[src/rtl/truth_table_probe_pkg.sv]
// truth_table_probe_pkg
// Shared types and limits for the truth-table probe.
//   state_e    : sweep controller states
//   N_IN_MAX   : largest supported number of probed inputs
//   SETTLE_MAX : largest supported settle time in cycles
//   CNT_W      : width of the settle counter
package truth_table_probe_pkg;

  localparam int unsigned N_IN_MAX   = 3;
  localparam int unsigned SETTLE_MAX = 15;
  localparam int unsigned CNT_W      = 4;

  typedef enum logic [1:0] {
    StIdle,
    StApply,
    StDone
  } state_e;

endpackage

[src/rtl/probe_settle_timer.sv]
// probe_settle_timer
// Load/decrement counter that paces each minterm window. Counts down to zero
// and holds there until reloaded.
//   i_clk   : clock
//   i_reset : synchronous active-high reset, clears the count
//   i_load  : load i_value (takes priority over decrement)
//   i_value : reload value
//   o_zero  : count is zero, the current window closes on this edge
module probe_settle_timer
  import truth_table_probe_pkg::*;
(
  input  logic             i_clk,
  input  logic             i_reset,
  input  logic             i_load,
  input  logic [CNT_W-1:0] i_value,
  output logic             o_zero
);

  logic [CNT_W-1:0] r_cnt;

  always_ff @(posedge i_clk) begin
    if (i_reset) begin
      r_cnt <= '0;
    end else if (i_load) begin
      r_cnt <= i_value;
    end else if (r_cnt != '0) begin
      r_cnt <= r_cnt - CNT_W'(1);
    end
  end

  assign o_zero = (r_cnt == '0);

endmodule

[src/rtl/truth_table_probe.sv]
// truth_table_probe
// Drives every input minterm of a small combinational gate in ascending order,
// samples its output after SETTLE extra cycles per minterm and reports the
// observed truth table together with a comparison against an expected table.
//   i_clk       : clock
//   i_reset     : synchronous active-high reset, aborts any sweep
//   i_start     : request a sweep (accepted only when idle)
//   i_expected  : expected table, bit m = output for minterm m, captured at start
//   o_x         : gate input vector (MSB = MSB of minterm index)
//   i_s         : gate output
//   o_busy      : sweep in progress
//   o_done      : one-cycle pulse, results valid from here on
//   o_table     : observed table, held until the next accepted start
//   o_match     : observed table equals captured expected table
//   o_mismatch  : observed table XOR captured expected table
module truth_table_probe
  import truth_table_probe_pkg::*;
#(
  parameter  int unsigned N_IN   = 2,
  parameter  int unsigned SETTLE = 1,
  localparam int unsigned W      = 1 << N_IN
) (
  input  logic            i_clk,
  input  logic            i_reset,
  input  logic            i_start,
  input  logic [W-1:0]    i_expected,
  output logic [N_IN-1:0] o_x,
  input  logic            i_s,
  output logic            o_busy,
  output logic            o_done,
  output logic [W-1:0]    o_table,
  output logic            o_match,
  output logic [W-1:0]    o_mismatch
);

  // Index is one bit wider than needed so the last minterm is found by compare.
  localparam int unsigned MW = N_IN + 1;
  localparam logic [CNT_W-1:0] SETTLE_CNT = CNT_W'(SETTLE);

  if (N_IN < 1 || N_IN > N_IN_MAX) begin : g_bad_n_in
    $error("truth_table_probe: N_IN out of range 1..3");
  end
  if (SETTLE > SETTLE_MAX) begin : g_bad_settle
    $error("truth_table_probe: SETTLE out of range 0..15");
  end

  state_e        r_state, w_state_next;
  logic [MW-1:0] r_m;
  logic [W-1:0]  r_exp, r_table, r_mismatch, w_table_next;
  logic          r_match;
  logic          w_accept, w_sample, w_load, w_zero, w_last;

  probe_settle_timer u_timer (
    .i_clk   (i_clk),
    .i_reset (i_reset),
    .i_load  (w_load),
    .i_value (SETTLE_CNT),
    .o_zero  (w_zero)
  );

  assign w_last = (r_m == MW'(W - 1));

  always_comb begin
    w_state_next = r_state;
    w_accept     = 1'b0;
    w_sample     = 1'b0;
    w_load       = 1'b0;
    unique case (r_state)
      StIdle: begin
        if (i_start) begin
          w_accept     = 1'b1;
          w_load       = 1'b1;
          w_state_next = StApply;
        end
      end
      StApply: begin
        // Window closes when the settle count has run out.
        if (w_zero) begin
          w_sample = 1'b1;
          if (w_last) begin
            w_state_next = StDone;
          end else begin
            w_load = 1'b1;
          end
        end
      end
      StDone:  w_state_next = StIdle;
      default: w_state_next = StIdle;
    endcase
  end

  always_comb begin
    w_table_next                  = r_table;
    w_table_next[r_m[N_IN-1:0]]   = i_s;
  end

  always_ff @(posedge i_clk) begin
    if (i_reset) begin
      r_state    <= StIdle;
      r_m        <= '0;
      r_exp      <= '0;
      r_table    <= '0;
      r_match    <= 1'b0;
      r_mismatch <= '0;
    end else begin
      r_state <= w_state_next;
      if (w_accept) begin
        r_exp      <= i_expected;
        r_table    <= '0;
        r_m        <= '0;
        r_match    <= 1'b0;
        r_mismatch <= '0;
      end
      if (w_sample) begin
        r_table <= w_table_next;
        if (w_last) begin
          // Compare includes the final sample so results are valid in StDone.
          r_match    <= (w_table_next == r_exp);
          r_mismatch <= w_table_next ^ r_exp;
        end else begin
          r_m <= r_m + MW'(1);
        end
      end
    end
  end

  assign o_x        = (r_state == StIdle) ? '0 : r_m[N_IN-1:0];
  assign o_busy     = (r_state == StApply);
  assign o_done     = (r_state == StDone);
  assign o_table    = r_table;
  assign o_match    = r_match;
  assign o_mismatch = r_mismatch;

endmodule
[config.mk]
export PLATFORM = asap7
export DESIGN_NAME = truth_table_probe
export DESIGN_NICKNAME = d
export VERILOG_FILES = /design/src/rtl/truth_table_probe_pkg.sv /design/src/rtl/probe_settle_timer.sv /design/src/rtl/truth_table_probe.sv
export SDC_FILE = /design/constraint.sdc
export NUM_CORES = 1
export LEC_CHECK = 0
export BUFFER_PORTS_ARGS = -buffer_cell BUFx2_ASAP7_75t_R
export CAP_MARGIN = 20
export CORE_MARGIN = 0.5
export CORE_UTILIZATION = 30
export CORNER = TC
export DETAILED_ROUTE_END_ITERATION = 6
export PLACE_DENSITY_LB_ADDON = 0.05
export SYNTH_ARGS = -nofsm -noshare
export SYNTH_HDL_FRONTEND = slang
export SYNTH_SLANG_ARGS = --single-unit
[constraint.sdc]
# times in ps, capacitances in fF
create_clock -name i_clk -period 228 [get_ports i_clk]
set_input_delay 34.2 -clock i_clk [delete_from_list [all_inputs] [get_ports i_clk]]
set_output_delay 34.2 -clock i_clk [all_outputs]
set_load 1 [all_outputs]
[asap7_excerpts/config.mk]
# Excerpt of asap7/config.mk
# The design's config.mk overrides what is set with ?=.
export DONT_USE_CELLS          = *x1p*_ASAP7* *xp*_ASAP7*
export DONT_USE_CELLS          += SDF* ICG*
export MIN_ROUTING_LAYER       ?= M2
export MIN_CLK_ROUTING_LAYER   ?= M4
export MAX_ROUTING_LAYER       ?= M7
[asap7_excerpts/tech.lef]
# Excerpt of asap7/lef/asap7_tech_1x_201209.lef
LAYER M1
  TYPE ROUTING ;
  DIRECTION VERTICAL ;
  PITCH 0.036 ;
  WIDTH 0.018 ;
END M1
LAYER M2
  TYPE ROUTING ;
  DIRECTION HORIZONTAL ;
  WIDTH 0.018 ;
  PITCH 0.045 0.036 ;
END M2
LAYER M3
  TYPE ROUTING ;
  DIRECTION VERTICAL ;
  PITCH 0.036 ;
  WIDTH 0.018 ;
END M3
LAYER M4
  TYPE ROUTING ;
  DIRECTION HORIZONTAL ;
  PITCH 0.048 ;
  WIDTH 0.024 ;
END M4
LAYER M5
  TYPE ROUTING ;
  DIRECTION VERTICAL ;
  PITCH 0.048 ;
  WIDTH 0.024 ;
END M5
LAYER M6
  TYPE ROUTING ;
  DIRECTION HORIZONTAL ;
  PITCH 0.064 ;
  WIDTH 0.032 ;
END M6
LAYER M7
  TYPE ROUTING ;
  DIRECTION VERTICAL ;
  PITCH 0.064 ;
  WIDTH 0.032 ;
  TYPE ROUTING ;
  DIRECTION VERTICAL ;
END M7
# Excerpt of asap7/lef/asap7sc7p5t_28_R_1x_220121a.lef
SITE asap7sc7p5t
  CLASS CORE ;
  SIZE 0.054 BY 0.270 ;
END asap7sc7p5t
[asap7_excerpts/setRC.tcl]
# Excerpt of asap7/setRC.tcl
# kohm/um and fF/um, for estimates until the routed wires are extracted.
set_layer_rc -layer M2 -resistance 4.62311E-02 -capacitance 1.84542E-01
set_layer_rc -layer M3 -resistance 3.63251E-02 -capacitance 1.53955E-01
set_layer_rc -layer M4 -resistance 2.03083E-02 -capacitance 1.89434E-01
set_layer_rc -layer M5 -resistance 1.93005E-02 -capacitance 1.71593E-01
set_layer_rc -layer M6 -resistance 1.18619E-02 -capacitance 1.76146E-01
set_layer_rc -layer M7 -resistance 1.25311E-02 -capacitance 1.47030E-01
set_wire_rc -signal -resistance 3.23151E-02 -capacitance 1.73323E-01
set_wire_rc -clock -resistance 5.13971E-02 -capacitance 1.44549E-01
[asap7_excerpts/cells.lib]
/* Excerpt of the cell library that the flow read, with its values unchanged. It holds, for a
   selection of cell families, the type with the most total area after synthesis (run 1). It also
   covers part of the worst setup path after synthesis (run 1). Some of that path's arcs have their
   delay table, with only the index points near the path's slews and loads. Where several tables fit
   an arc's edges, the slowest sets its delay; tables that set no delay on this path are left out.
   Units and nominal conditions, the same in each file, are given once. Other cells, attributes and
   tables are omitted. */
/* asap7/lib/NLDM/asap7sc7p5t_AO_RVT_TT_nldm_211120.lib.gz */
library (asap7sc7p5t_AO_RVT_TT_nldm_211120) {
  delay_model : table_lookup;
  capacitive_load_unit (1,ff);
  leakage_power_unit : "1pW";
  time_unit : "1ps";
  voltage_unit : "1V";
  nom_temperature : 25;
  nom_voltage : 0.7;
  operating_conditions (PVT_0P7V_25C) {
    process : 1;
    temperature : 25;
    voltage : 0.7;
  }
  lu_table_template (delay_template_7x7_x1) {
    variable_1 : input_net_transition;
    variable_2 : total_output_net_capacitance;
  }
  cell (AO32x2_ASAP7_75t_R) {
    area : 0.13122;
    pin (Y) {
      direction : output;
      function : "(A1 * A2 * A3) + (B1 * B2)";
      max_capacitance : 92.16;
      timing () {
        related_pin : "B1";
        timing_sense : positive_unate;
        timing_type : combinational;
        when : "(A1 * A2 * !A3 * B2)";
        cell_rise (delay_template_7x7_x1) {
          index_1 ("10, 20");
          index_2 ("1.44, 2.88");
          values ( \
            "29.8177, 34.1495", \
            "32.9062, 37.3414" \
          );
        }
      }
    }
    pin (A1) {
      direction : input;
      capacitance : 0.508399;
    }
    pin (A2) {
      direction : input;
      capacitance : 0.416656;
    }
    pin (A3) {
      direction : input;
      capacitance : 0.463995;
    }
    pin (B1) {
      direction : input;
      capacitance : 0.444464;
    }
    pin (B2) {
      direction : input;
      capacitance : 0.401344;
    }
  }
  cell (AOI21x1_ASAP7_75t_R) {
    area : 0.11664;
    leakage_power () {
      value : 126.959;
    }
    pin (Y) {
      direction : output;
      function : "(!A1 * !B) + (!A2 * !B)";
      max_capacitance : 23.04;
    }
    pin (A1) {
      direction : input;
      capacitance : 1.11252;
    }
    pin (A2) {
      direction : input;
      capacitance : 0.963289;
    }
    pin (B) {
      direction : input;
      capacitance : 1.13437;
    }
  }
}
/* asap7/lib/NLDM/asap7sc7p5t_SEQ_RVT_TT_nldm_220123.lib */
library (asap7sc7p5t_SEQ_RVT_TT_nldm_220123) {
  lu_table_template (delay_template_7x7) {
    variable_1 : input_net_transition;
    variable_2 : total_output_net_capacitance;
  }
  cell (DFFHQNx1_ASAP7_75t_R) {
    area : 0.2916;
    leakage_power () {
      value : 229.737;
    }
    pin (QN) {
      direction : output;
      function : "IQN";
      max_capacitance : 46.08;
      timing () {
        related_pin : "CLK";
        timing_sense : non_unate;
        timing_type : rising_edge;
        cell_rise (delay_template_7x7) {
          index_1 ("5, 10");
          index_2 ("2.88, 5.76");
          values ( \
            "59.6949, 73.0025", \
            "61.4278, 74.7336" \
          );
        }
      }
    }
    pin (CLK) {
      direction : input;
      capacitance : 0.474736;
    }
    pin (D) {
      direction : input;
      capacitance : 0.558822;
    }
    ff (IQN,IQNN) {
      clocked_on : "CLK";
      next_state : "!D";
    }
  }
}
/* asap7/lib/NLDM/asap7sc7p5t_SIMPLE_RVT_TT_nldm_211120.lib.gz */
library (asap7sc7p5t_SIMPLE_RVT_TT_nldm_211120) {
  lu_table_template (delay_template_7x7_x1) {
    variable_1 : input_net_transition;
    variable_2 : total_output_net_capacitance;
  }
  cell (AND4x1_ASAP7_75t_R) {
    area : 0.10206;
    pin (Y) {
      direction : output;
      function : "(A * B * C * D)";
      max_capacitance : 46.08;
      timing () {
        related_pin : "B";
        timing_sense : positive_unate;
        timing_type : combinational;
        cell_rise (delay_template_7x7_x1) {
          index_1 ("5, 10, 20, 40");
          index_2 ("0.72, 1.44");
          values ( \
            "27.9987, 32.177", \
            "29.0644, 33.2194", \
            "31.2459, 35.3909", \
            "35.6354, 39.8292" \
          );
        }
      }
    }
    pin (A) {
      direction : input;
      capacitance : 0.59462;
    }
    pin (B) {
      direction : input;
      capacitance : 0.552521;
    }
    pin (C) {
      direction : input;
      capacitance : 0.549304;
    }
    pin (D) {
      direction : input;
      capacitance : 0.567779;
    }
  }
  cell (AND4x2_ASAP7_75t_R) {
    area : 0.11664;
    pin (Y) {
      direction : output;
      function : "(A * B * C * D)";
      max_capacitance : 92.16;
      timing () {
        related_pin : "C";
        timing_sense : positive_unate;
        timing_type : combinational;
        cell_rise (delay_template_7x7_x1) {
          index_1 ("40, 80, 160");
          index_2 ("1.44, 2.88, 5.76");
          values ( \
            "41.8059, 46.535, 54.1687", \
            "47.6268, 52.4955, 60.3749", \
            "56.9291, 62.0109, 70.018" \
          );
        }
      }
    }
    pin (A) {
      direction : input;
      capacitance : 0.594102;
    }
    pin (B) {
      direction : input;
      capacitance : 0.551155;
    }
    pin (C) {
      direction : input;
      capacitance : 0.548683;
    }
    pin (D) {
      direction : input;
      capacitance : 0.565816;
    }
  }
  cell (NAND2x1_ASAP7_75t_R) {
    area : 0.08748;
    leakage_power () {
      value : 91.2355;
    }
    pin (Y) {
      direction : output;
      function : "(!A) + (!B)";
      max_capacitance : 46.08;
    }
    pin (A) {
      direction : input;
      capacitance : 0.990183;
    }
    pin (B) {
      direction : input;
      capacitance : 0.990331;
    }
  }
  cell (OR3x1_ASAP7_75t_R) {
    area : 0.08748;
    leakage_power () {
      value : 98.7865;
    }
    pin (Y) {
      direction : output;
      function : "(A) + (B) + (C)";
      max_capacitance : 46.08;
    }
    pin (A) {
      direction : input;
      capacitance : 0.591509;
    }
    pin (B) {
      direction : input;
      capacitance : 0.553062;
    }
    pin (C) {
      direction : input;
      capacitance : 0.553348;
    }
  }
}
-- Word-level counts from Yosys, hierarchy flattened
Cells that the tools add are included.
- magnitude comparators: 2
- add/subtract/negate cells: 2
- mux-type cells: 28
- bitwise gates (word level): 1
- equality and inequality tests: 7
- reduce and logical (&&, ||, !) cells: 8
- operators by type and width (cell ; count):
    4-bit 2-to-1 mux ; 5
    1-bit 2-to-1 mux ; 12
    3-bit 2-to-1 mux ; 3
    2-bit 2-to-1 mux ; 4
    4-bit bitwise mux ; 1
    4-bit equality test ; 1
    4-bit zero test ; 1
    2-bit by 1-bit != test with 1-bit output, second input constant ; 2
    2-bit one-hot mux with 2 select lines ; 1
    2-bit nonzero test ; 2
    4-bit nonzero test ; 1
    4-bit by 1-bit subtractor with 4-bit output, second input constant ; 1
    4-bit XOR ; 1
    3-bit by 1-bit adder with 3-bit output, second input constant ; 1
    3-bit by 2-bit equality test with 1-bit output, second input constant ; 1
    2-bit by 3-bit less-than comparator with 1-bit output, second input constant ; 1
    3-bit AND reduction ; 1
    1-bit demux with 2-bit select ; 1
    2-bit by 1-bit equality test with 1-bit output, second input constant ; 1
    2-bit equality test, second input constant ; 1
    2-bit by 1-bit greater-or-equal comparator with 1-bit output, second input constant ; 1
    2-bit zero test ; 1
    2-bit != test, second input constant ; 1
    1-bit one-hot mux with 2 select lines ; 1
    other kinds (2) ; 2
- word-level logic and storage cells: 56
- input port bits: 8
- bits in registers: 22
- output and inout bits: 13

-- Longest topological paths before layout
Gate-level depths: netlist (run 1).
- depth after elaboration: 8
- gate-level depth with buffers: 6
- gate-level depth less buffers: 5

-- Modules after synthesis
A second synthesis (run 1) with hierarchy kept.
- cell total of the unflattened synthesis: 146
- area total of the unflattened synthesis: 17.904 um2
- by module, submodules not included (module ; area each (um2) ; cells an instance ; instances):
    truth_table_probe ; 14.726 ; 122 ; 1
    probe_settle_timer ; 3.178 ; 24 ; 1

-- Worst setup path after synthesis (run 1)
No wires, ideal clock.
- path kind: flip-flop to flip-flop
- start point: reg u_timer.r_cnt[0]
- end point: reg r_match (netlist: o_match)
- path buffers: 0
- stages on the path, launching flop included: 6
- clock period less this slack: 242.7 ps
- data arrival time: 222.4 ps
- path slack: -14.7 ps
- required time: 207.6 ps
- library setup time: 20.4 ps
- cells stage by stage: DFFHQNx1 > AND4x2 > AND3x4 > AND2x4 > AND4x1 > AO32x2
- cells in the longest elaborated chain, start to end: 4
- ends and longest elaborated chain (what ; line ; source):
    start, declared ; probe_settle_timer.sv:19 ; logic [CNT_W-1:0] r_cnt;
    start signal, assigned ; probe_settle_timer.sv:25 ; r_cnt <= i_value;
    start signal, assigned ; probe_settle_timer.sv:27 ; r_cnt <= r_cnt - CNT_W'(1);
    4-bit zero test ; probe_settle_timer.sv:31 ; assign o_zero = (r_cnt == '0);
    1-bit 2-to-1 mux ; truth_table_probe.sv:78 ; if (w_zero) begin
    1-bit 2-to-1 mux ; truth_table_probe.sv:68 ; unique case (r_state)
    1-bit 2-to-1 mux ; truth_table_probe.sv:114 ; if (w_sample) begin
    end signal, assigned ; truth_table_probe.sv:118 ; r_match <= (w_table_next == r_exp);
    end, declared ; truth_table_probe.sv:50 ; logic r_match;
Every way passes these cells.
A chain may end at the register's enable or synchronous reset.

-- Worst setup path in the final report (run 1)
- start point: reg r_m[0]
- end point: reg r_match (netlist: o_match)
- cells in the longest elaborated chain, start to end: 8
- ends and longest elaborated chain (what ; line ; source):
    start, declared ; truth_table_probe.sv:48 ; logic [MW-1:0] r_m;
    start signal, assigned ; truth_table_probe.sv:121 ; r_m <= r_m + MW'(1);
    2-bit by 3-bit less-than comparator with 1-bit output (not written as such) / 2-bit by 1-bit greater-or-equal comparator with 1-bit output (equally long branches) ; truth_table_probe.sv:94 ; w_table_next[r_m[N_IN-1:0]] = i_s;
    1-bit logical AND (not written as such) ; truth_table_probe.sv:94 ;
    1-bit 2-to-1 mux (not written as such) ; truth_table_probe.sv:94 ;
    1-bit demux with 2-bit select ; truth_table_probe.sv:94 ;
    4-bit bitwise mux ; truth_table_probe.sv:94 ;
    4-bit equality test ; truth_table_probe.sv:118 ;
    1-bit 2-to-1 mux (*) ; truth_table_probe.sv:116 ; if (w_last) begin
    1-bit 2-to-1 mux (*) ; truth_table_probe.sv:114 ;
Mark *: on every way between the ends. The rest lies on a longest branch, timed or not.

-- Use of the excerpt's cells after synthesis (run 1)
- cells by type (library cell ; count ; area of all instances (um2)):
    DFFHQNx1 ; 22 ; 6.415
    AOI21x1 ; 11 ; 1.283
    NAND2x1 ; 11 ; 0.962
    OR3x1 ; 11 ; 0.962
    AND4x1 ; 3 ; 0.306
    AO32x2 ; 1 ; 0.131
    AND4x2 ; 1 ; 0.117
    types not in the excerpt (20) ; 76 ; 6.838
    all cells ; 136 ; 17.015

-- Worst setup path after synthesis (run 1), arc by arc
No wires, ideal clock.
- path kind: flip-flop to flip-flop
- clock arrival at the launching flip-flop: 0.0 ps
- arc by arc (library cell ; timing arc ; edge in and out ; input transition (ps) ; load capacitance (fF) ; cell delay (ps) ; arrival at the output (ps)):
    DFFHQNx1 ; CLK->QN ; rise->rise ; 0.0 ; 4.68 ; 66.3 ; 66.3
    AND4x2 ; C->Y ; rise->rise ; 51.9 ; 2.15 ; 45.9 ; 112.2
    AND3x4 ; C->Y ; rise->rise ; 20.5 ; 3.83 ; 32.7 ; 144.9
    AND2x4 ; A->Y ; rise->rise ; 17.1 ; 2.72 ; 21.7 ; 166.6
    AND4x1 ; B->Y ; rise->rise ; 11.4 ; 0.44 ; 27.8 ; 194.3
    AO32x2 ; B1->Y ; rise->rise ; 12.8 ; 0.56 ; 28.0 ; 222.4
- data arrival time: 222.4 ps
- required time: 207.6 ps
- path slack: -14.7 ps

==> results of run 1 <==
cell usage after synthesis (all sizes together):
cell type  instances
AND2               5
AOI21             11
DFFHQN            22
BUF                6
XOR2               3
OAI21              4
NAND2             12
OR3               11
AND3               8
OR2                2
AO21               5
AND4               4
OA21               6
INV               20
AO32               2
OA211              4
NOR2               8
OR4                3
through the flow:
| step | setup TNS (ps) | worst slack (ps) |
|---|---|---|
| 6_report | -4.25 | -4.25 |
| 5_1_grt | -26.9 | -8.01 |
| 3_3_place_gp | -1.75 | -1.75 |
| 4_1_cts | -3.45 | -3.45 |
| 3_5_place_dp | -4.15 | -4.15 |
| 2_1_floorplan | -53.8 | -12.4 |
sequential cells by signal (all words and copies together) (netlist names):
signal / cells
o_mismatch: 4
u_timer.r_cnt: 4
o_table: 4
r_m: 3
o_match: 1
r_state: 2
r_exp: 4
logic make-up (layout without fill, tap and decap cells):
| kind of cell | after synthesis | count (layout) | synth area share, % |
|---|---|---|---|
| AOI/OAI and AO/OA | 32 | 32 | 20.7 |
| and+or+nand+nor | 53 | 53 | 29.6 |
| DFF | 22 | 22 | 37.7 |
| buffers and inverters | 26 | 70 | 9.08 |
| xor gates and xnor gates | 3 | 3 | 2.83 |
power by group:
part	switching, mW	total (mW)	internal, mW	leakage [nW]
logic	0.0275	0.0568	0.0293	17.5
registers	0.00319	0.122	0.119	4.87
clock network	0.0361	0.0577	0.0216	0.341
total	0.0668	0.236	0.170	22.7
critical path, stage by stage, from the launching register on:
cell      delay, ps
DFFHQNx1         60
BUFx6f           25
OR3x1            27
OA21x2           18
XOR2x2           34
AND4x1           28
AO32x2           28
repair_timing:
action / 4_1_cts / 5_1_grt
pin swaps: 6 / 8
gates resized for setup: 1 / 3
setup buffers: 3 / 6
endpoints found under the setup margin: 7 / 11
final cells by class:
type                    instances  area (µm²)
well taps                      54        1.57
clock buffers                   4       0.335
repair buffers                 46        4.10
fillers                       312        31.8
flip-flops and latches         22        6.42
multi-input cells              88        9.24
inverters                      20       0.875
worst paths after layout:
path	depth (start not counted)	startpoint	to	slack, ps
setup / recovery	6	r_m[0]	o_match	-4
hold / removal	3	i_s	o_table[3]	10
setup reg to reg	6	r_m[0]	o_match	-4
hold reg to reg	2	o_table[0]	o_table[0]	65
routing by layer:
layer	up-vias	part of all wire, %
M6	0	0
M3	34	47
M2	661	46
M7	-	0
M1	542	-
M5	0	1.5
M4	9	5.2
==> impl_metrics.yaml, run 1 <==
sta:
  grt_setup_unrepaired: "true"
  whs_ps: 10.4
  fin_worst_skew_ps: 4.21
  hold_violations: 0
  clock.fmax_ghz: 4.31
  max_slew_margin_pct: 72.3
  finalSetupViolCount: 1
  worst_slack_ps: -4.25
  timing.final.crit_share_pct: 102
  drv_slew: 0
  min_period_ps: 232
  worst_pin_slew_ps: 88.6
global_route:
  use_m2_pct: 13.8
  grt_max_degree: 17
  grt_pass1_vias: 1197
  track_usage_pct: 5.94
  grt_util_m3_pct: 11.4
  grt.overflow.total: 0
  grt_pass1_wl_um: 523
  grt_use_m4_pct: 1.78
  grt_busiest_layer: "M2"
status:
  status: "finished with violations"
  violations: "negative setup slack"
routing:
  vias_per_cell: 5.32
  antenna_left: 0
  drt_iter0_markers: 17
  dr.pass1.iters: 2
  routed_wl_um: 325
  vias: 1246
  wl_per_cell_um: 1.39
  drc: 0
  wl_m2_um: 149
  m4_length_um: 17
  wl_m3_um: 152
synthesis:
  synth_fp_nets: 144
  yosys.cell_types.count: 27
  synth_top_cell_by_area: "DFFHQNx1"
  synth_top_area_share_pct: 37.7
  synthTopCellsByArea: "DFFHQNx1 (38%), AOI21x1 (7.5%), NAND2x1 (5.7%)"
  seq_area_frac_synth_pct: 37.7
  ys.warnings.count: 1
  synth-seq-cells: 22
  syn_area_um2: 17.0
  syn_inst: 136
  avgSynthCellArea_um2: 0.125
finish:
  fin_util_pct: 41.5
  fin_nets: 189
  synthToLayoutAreaGrowth_pct: 32.5
  antenna_cells: 0
  drive_gt1_share_pct: 43.3
  finalInstanceArea_um2: 22.5
  fin_cells: 234
  mostFrequentLayoutCells: "BUFx2 (22), DFFHQNx1 (22), BUFx3 (21)"
power:
  p_per_area_nw_per_um2: 10500
  vdd_drop_max_uv: 2340
  p_leak_nw: 22.7
  p_total_uw: 236
die:
  initial_core_util_pct: 31.3
  dieHeight_um: 8.53
  fp.coreArea_um2: 54.3
  chipWidth_um: 8.53
  top_level_ports: 21
  rows: 27
  die_area_um2: 72.8
placement:
  io_buffer_count: 20
  hpwl_um: 257
  gp_congestion: 0.512
  dp_cells: 221
  place_area_um2: 21.2
clock_network:
  cts-root-buf: "BUFx2"
  cts_made_buffers: 3
  clock_sinks: 22
  cts_tree: "built"
  clk_latency_ps: 48
  h-tree-depth: 1
  cts.clk_slew.worst_paths_ps: 39
  cts_hold_buffers: 0
  clock_path_buffers: 2
setup_path:
  worst_ep_required_time_ps: 265
  arrival_ps: 269
  setup.worst_path.class: "flop to flop"
  cp-start-kind: "flop"
  cp-end-kind: "flop"
  critPathMaxFanout: 7
hold_path:
  hp-class: "input pin to flop"
run:
  drv_cap: 0
Note: power is estimated with default switching activity, not from simulation.
==> inputs of run 2 (changes only) <==
--- a/config.mk
+++ b/config.mk
@@ -7,7 +7,7 @@
 export LEC_CHECK = 0
 export BUFFER_PORTS_ARGS = -buffer_cell BUFx2_ASAP7_75t_R
 export CAP_MARGIN = 20
-export CORE_MARGIN = 0.5
+export CORE_MARGIN = 2
 export CORE_UTILIZATION = 30
 export CORNER = TC
 export DETAILED_ROUTE_END_ITERATION = 6
==> run 2 against run 1 <==
Compared with the run above:
- the flow still finishes with violations (negative setup slack)
- setup slack gained 1.1 ps
- non-clock buffer count decreased by 7
- count of clock-buffer cells in the layout down 1
- die area grew 83%
- global-route usage decreased by 2.7 points
- wire length increased by 6.5%
- cell area fell by 3.2%
- sequential power hardly changed
- clock power down 19%
- critical path depth unchanged
- register-to-register slack barely moved
- critical endpoint unchanged
==> impl_metrics.yaml, run 2 (same netlist as run 1, synthesis figures left out) <==
routing:
  routed_wl_um: 346
  drc: 0
  dr.pass1.iters: 2
  vias: 1234
  wl_per_cell_um: 1.53
  antenna_left: 0
  drt_iter0_markers: 25
  vias_per_cell: 5.46
sta:
  fin_worst_skew_ps: 4.56
  fin_setup_tns_ps: -3.12
  finalSetupViolCount: 1
  grt_setup_unrepaired: "true"
  worst_slack_ps: -3.12
  drv_slew: 0
  max_slew_margin_pct: 72.9
  min_period_ps: 231
  worst_pin_slew_ps: 86.8
  clock.fmax_ghz: 4.33
  hold_violations: 0
  whs_ps: 13.4
  timing.final.crit_share_pct: 101
die:
  initial_core_util_pct: 31.3
  rows: 27
  dieHeight_um: 11.5
  fp.coreArea_um2: 54.3
  chipWidth_um: 11.5
  top_level_ports: 21
  die_area_um2: 133
hold_path:
  hp-class: "input pin to flop"
  hold_start: "i_expected[0]"
finish:
  layout_commonest_cell: "DFFHQNx1"
  multi_input_area_um2: 9.23
  mostFrequentLayoutCells: "DFFHQNx1 (22), BUFx2 (21), INVx1 (20)"
  drive_gt1_share_pct: 40.1
  fin_nets: 182
  synthToLayoutAreaGrowth_pct: 28.2
  fillCellCount: 299
  regArea_um2: 6.42
  antenna_cells: 0
setup_path:
  worst_ep_required_time_ps: 263
  crit_chain: "BUFx6f > AND3x1 > AO21x2 > XOR2x2 > AND4x1 > AO32x2"
  critPathTopFamily: "flip-flops"
  cp-start-kind: "flop"
  slowest_delay_ps: 60
  r2r-start: "r_m[0]"
  arrival_ps: 266
  reg2reg_slack_ps: -3
  cp-end-kind: "flop"
  startpoint: "r_m[0]"
  critPathMaxFanout: 7
  cp_slowest_cell: "DFFHQNx1"
  crit_buf_inv: 1
  setup.worst_path.class: "flop to flop"
clock_network:
  clock_sinks: 22
  cts_made_buffers: 3
  clock_path_buffers: 2
  clk_latency_ps: 47
  cts.clk_slew.worst_paths_ps: 36
  h-tree-depth: 1
  cts_tree: "built"
  cts-root-buf: "BUFx2"
placement:
  gp_congestion: 0.554
  io_buffer_count: 20
  hpwl_um: 286
power:
  p_leak_nw: 21.2
  p_per_area_nw_per_um2: 10300
  vdd_drop_max_uv: 2170
status:
  status: "finished with violations"
  violations: "negative setup slack"
global_route:
  grt_max_degree: 17
  grt_pass1_vias: 1192
  grt_pass1_wl_um: 562
  track_usage_pct: 3.25
  grt.overflow.total: 0
run:
  drv_cap: 0
[run 2: what timing repair did]
action                                  CTS  global route
resized for setup                         0             5
endpoints found under the setup margin    1             8
pin swaps                                 3             3
hold buffers                              0             0
setup buffers                             0             3
[run 2: where the power goes]
part           leakage (nW)  total (mW)  switching (mW)  internal (mW)
Clock                 0.205      0.0466          0.0327         0.0138
Combinational          16.1      0.0559          0.0270         0.0288
Sequential             4.87       0.122         0.00333          0.119
[run 2: worst paths after layout]
| kind | cells past startpoint | to |
|---|---|---|
| worst max-delay path | 6 | o_match |
| worst min-delay path | 2 | r_exp[0] |
| worst max register to register | 6 | o_match |
| worst min register to register | 2 | o_table[0] |
[run 2: cell type report]
| cell class | instances | area share, % |
|---|---|---|
| Multi-Input combinational cell | 88 | 42.3 |
| Inverter | 20 | 4.01 |
| Sequential cell | 22 | 29.4 |
| Timing Repair Buffer | 39 | 16.0 |
| Clock buffer | 3 | 1.00 |
| Tap cell | 54 | 7.22 |
[run 2: metrics by stage]
step | setup WS, ps | util (%) | instances | power, mW | instance area, µm²
6_report | -3.12 | 40.2 | 226 | 0.224 | 21.8
5_1_grt | -10.7 | 40.2 | 226 | 0.231 | 21.8
4_1_cts | -3.02 | 39.2 | 223 | 0.224 | 21.3
3_5_place_dp | -3.77 | 38.8 | 220 | 0.180 | 21.1
3_3_place_gp | -2.22 | 38.8 | 220 | 0.180 | 21.1
2_1_floorplan | -12.4 | - | 136 | 0.166 | 17.1
[run 2: per-layer routing]
layer  vias to the layer above  global-route usage, %  routed length, µm
M5                           0                   1.04                 10
M3                          51                   6.04                156
M4                           9                   1.99                 37
M2                         647                   6.85                142
M6                           0                      0                  0
M1                         527                      -                  -
M7                           -                      0                  0
==> inputs of run 3 (changes only) <==
--- a/config.mk
+++ b/config.mk
@@ -11,6 +11,7 @@
 export CORE_UTILIZATION = 30
 export CORNER = TC
 export DETAILED_ROUTE_END_ITERATION = 6
+export MAX_ROUTING_LAYER = M5
 export PLACE_DENSITY_LB_ADDON = 0.05
 export SYNTH_ARGS = -nofsm -noshare
 export SYNTH_HDL_FRONTEND = slang
==> run 3 against run 2 <==
Compared with the run above:
- the flow still finishes with violations (negative setup slack)
- critical endpoint unchanged
- largest power group unchanged
- fmax decreased by 0.40%
- global-route usage increased by 1.0 points
- combinational power decreased by 1%
- non-clock buffer count unchanged
==> impl_metrics.yaml, run 3 (same netlist as run 1, synthesis figures left out) <==
die:
  initial_core_util_pct: 31.3
  dieHeight_um: 11.5
  die_area_um2: 133
  fp.coreArea_um2: 54.3
  top_level_ports: 21
  rows: 27
  chipWidth_um: 11.5
finish:
  multi_input_area_um2: 9.17
  finalInstanceArea_um2: 21.6
  fillCellCount: 286
  mostFrequentLayoutCells: "BUFx2 (22), DFFHQNx1 (22), INVx1 (20)"
  synthToLayoutAreaGrowth_pct: 27.1
  antenna_cells: 0
  regArea_um2: 6.42
  drive_gt1_share_pct: 40.1
  fin_util_pct: 39.8
  fin_nets: 182
  fin_cells: 226
routing:
  drc: 0
  dr.pass1.iters: 2
  routed_wl_um: 349
  antenna_left: 0
  vias: 1209
  vias_per_cell: 5.35
  drt_iter0_markers: 14
  wl_per_cell_um: 1.54
clock_network:
  clock_path_buffers: 2
  cts-root-buf: "BUFx2"
  cts_tree: "built"
  h-tree-depth: 1
  clock_sinks: 22
  cts_made_buffers: 3
  cts.clk_slew.worst_paths_ps: 37
  clk_latency_ps: 48
setup_path:
  arrival_ps: 268
  setup.worst_path.class: "flop to flop"
  rr_endpoint: "o_match"
  cp-start-kind: "flop"
  endpoint: "o_match"
  worst_ep_required_time_ps: 264
  cp-end-kind: "flop"
  reg2regPathDepth: 6
  reg2reg_slack_ps: -4
  startpoint: "r_m[0]"
  critPathMaxFanout: 7
  r2r-start: "r_m[0]"
sta:
  fin_worst_skew_ps: 4.37
  hold_violations: 0
  finalSetupViolCount: 1
  grt_setup_unrepaired: "true"
  max_slew_margin_pct: 72.8
  timing.final.crit_share_pct: 102
  worst_slack_ps: -4.04
  min_period_ps: 232
  drv_slew: 0
  clock.fmax_ghz: 4.31
  worst_pin_slew_ps: 87.2
global_route:
  grt.overflow.total: 0
  grt_pass1_vias: 1196
  grt_pass1_wl_um: 569
  grt_max_degree: 17
  track_usage_pct: 4.29
power:
  p_total_uw: 225
  p_leak_nw: 20.7
  vdd_drop_max_uv: 2250
  p_per_area_nw_per_um2: 10400
placement:
  place_area_um2: 21.1
  gp_congestion: 0.587
  dp_cells: 220
  hpwl_um: 286
  io_buffer_count: 20
  dp_slack_ps: -3.93
hold_path:
  hold_depth: 2
  hp-class: "input pin to flop"
run:
  drv_cap: 0
status:
  violations: "negative setup slack"
  status: "finished with violations"
[run 3: power by group]
| group | internal (mW) | switching [mW] | leakage [nW] |
|---|---|---|---|
| logic | 0.0281 | 0.0269 | 15.6 |
| registers | 0.119 | 0.00319 | 4.87 |
| clock network | 0.0138 | 0.0337 | 0.205 |
[run 3: final cells by class]
class	count	share of cell area [%]
Sequential cell	22	29.7
Clock buffer	3	1.01
Tap cell	54	7.28
Timing Repair Buffer	39	15.6
Multi-Input combinational cell	88	42.4
Inverter	20	4.05
[run 3: metrics by stage]
step           hold slack [ps]  setup TNS [ps]
2_1_floorplan             43.4           -53.8
3_3_place_gp              65.4           -2.24
3_5_place_dp              65.4           -3.93
4_1_cts                   10.8           -4.73
5_1_grt                   9.65           -11.7
6_report                  12.3           -4.04
[run 3: metal layers]
layer	global-route usage (%)	routed length, µm	vias up
M2	7.00	149	630
M1	-	-	527
M5	1.16	11	0
M7	-	0	-
M3	6.11	156	41
M4	1.84	30	11
M6	-	0	0
[run 3: worst min path at each step]
stage / from / endpoint / slack (ps)
2_1_floorplan: i_s / o_table[3] / 43
3_3_place_gp: o_table[2] / o_table[2] / 65
3_5_place_dp: o_table[0] / o_table[0] / 65
4_1_cts: i_expected[2] / r_exp[2] / 11
5_1_grt: i_expected[3] / r_exp[3] / 10
6_report: i_expected[2] / r_exp[2] / 12
[run 3: repair_timing]
item / in CTS / in global routing
hold buffers: 0 / 0
pin swaps: 1 / 3
resized for setup: 2 / 0
setup buffers: 1 / 2
endpoints found under the setup margin: 3 / 7
[run 3: worst max-delay path: stages, from the launching register on]
cell and delay (ps):
DFFHQNx1 60, BUFx6f 25, OR3x1 27, OA21x2 19, XOR2x2 34, AND4x1 27, AO32x2 27
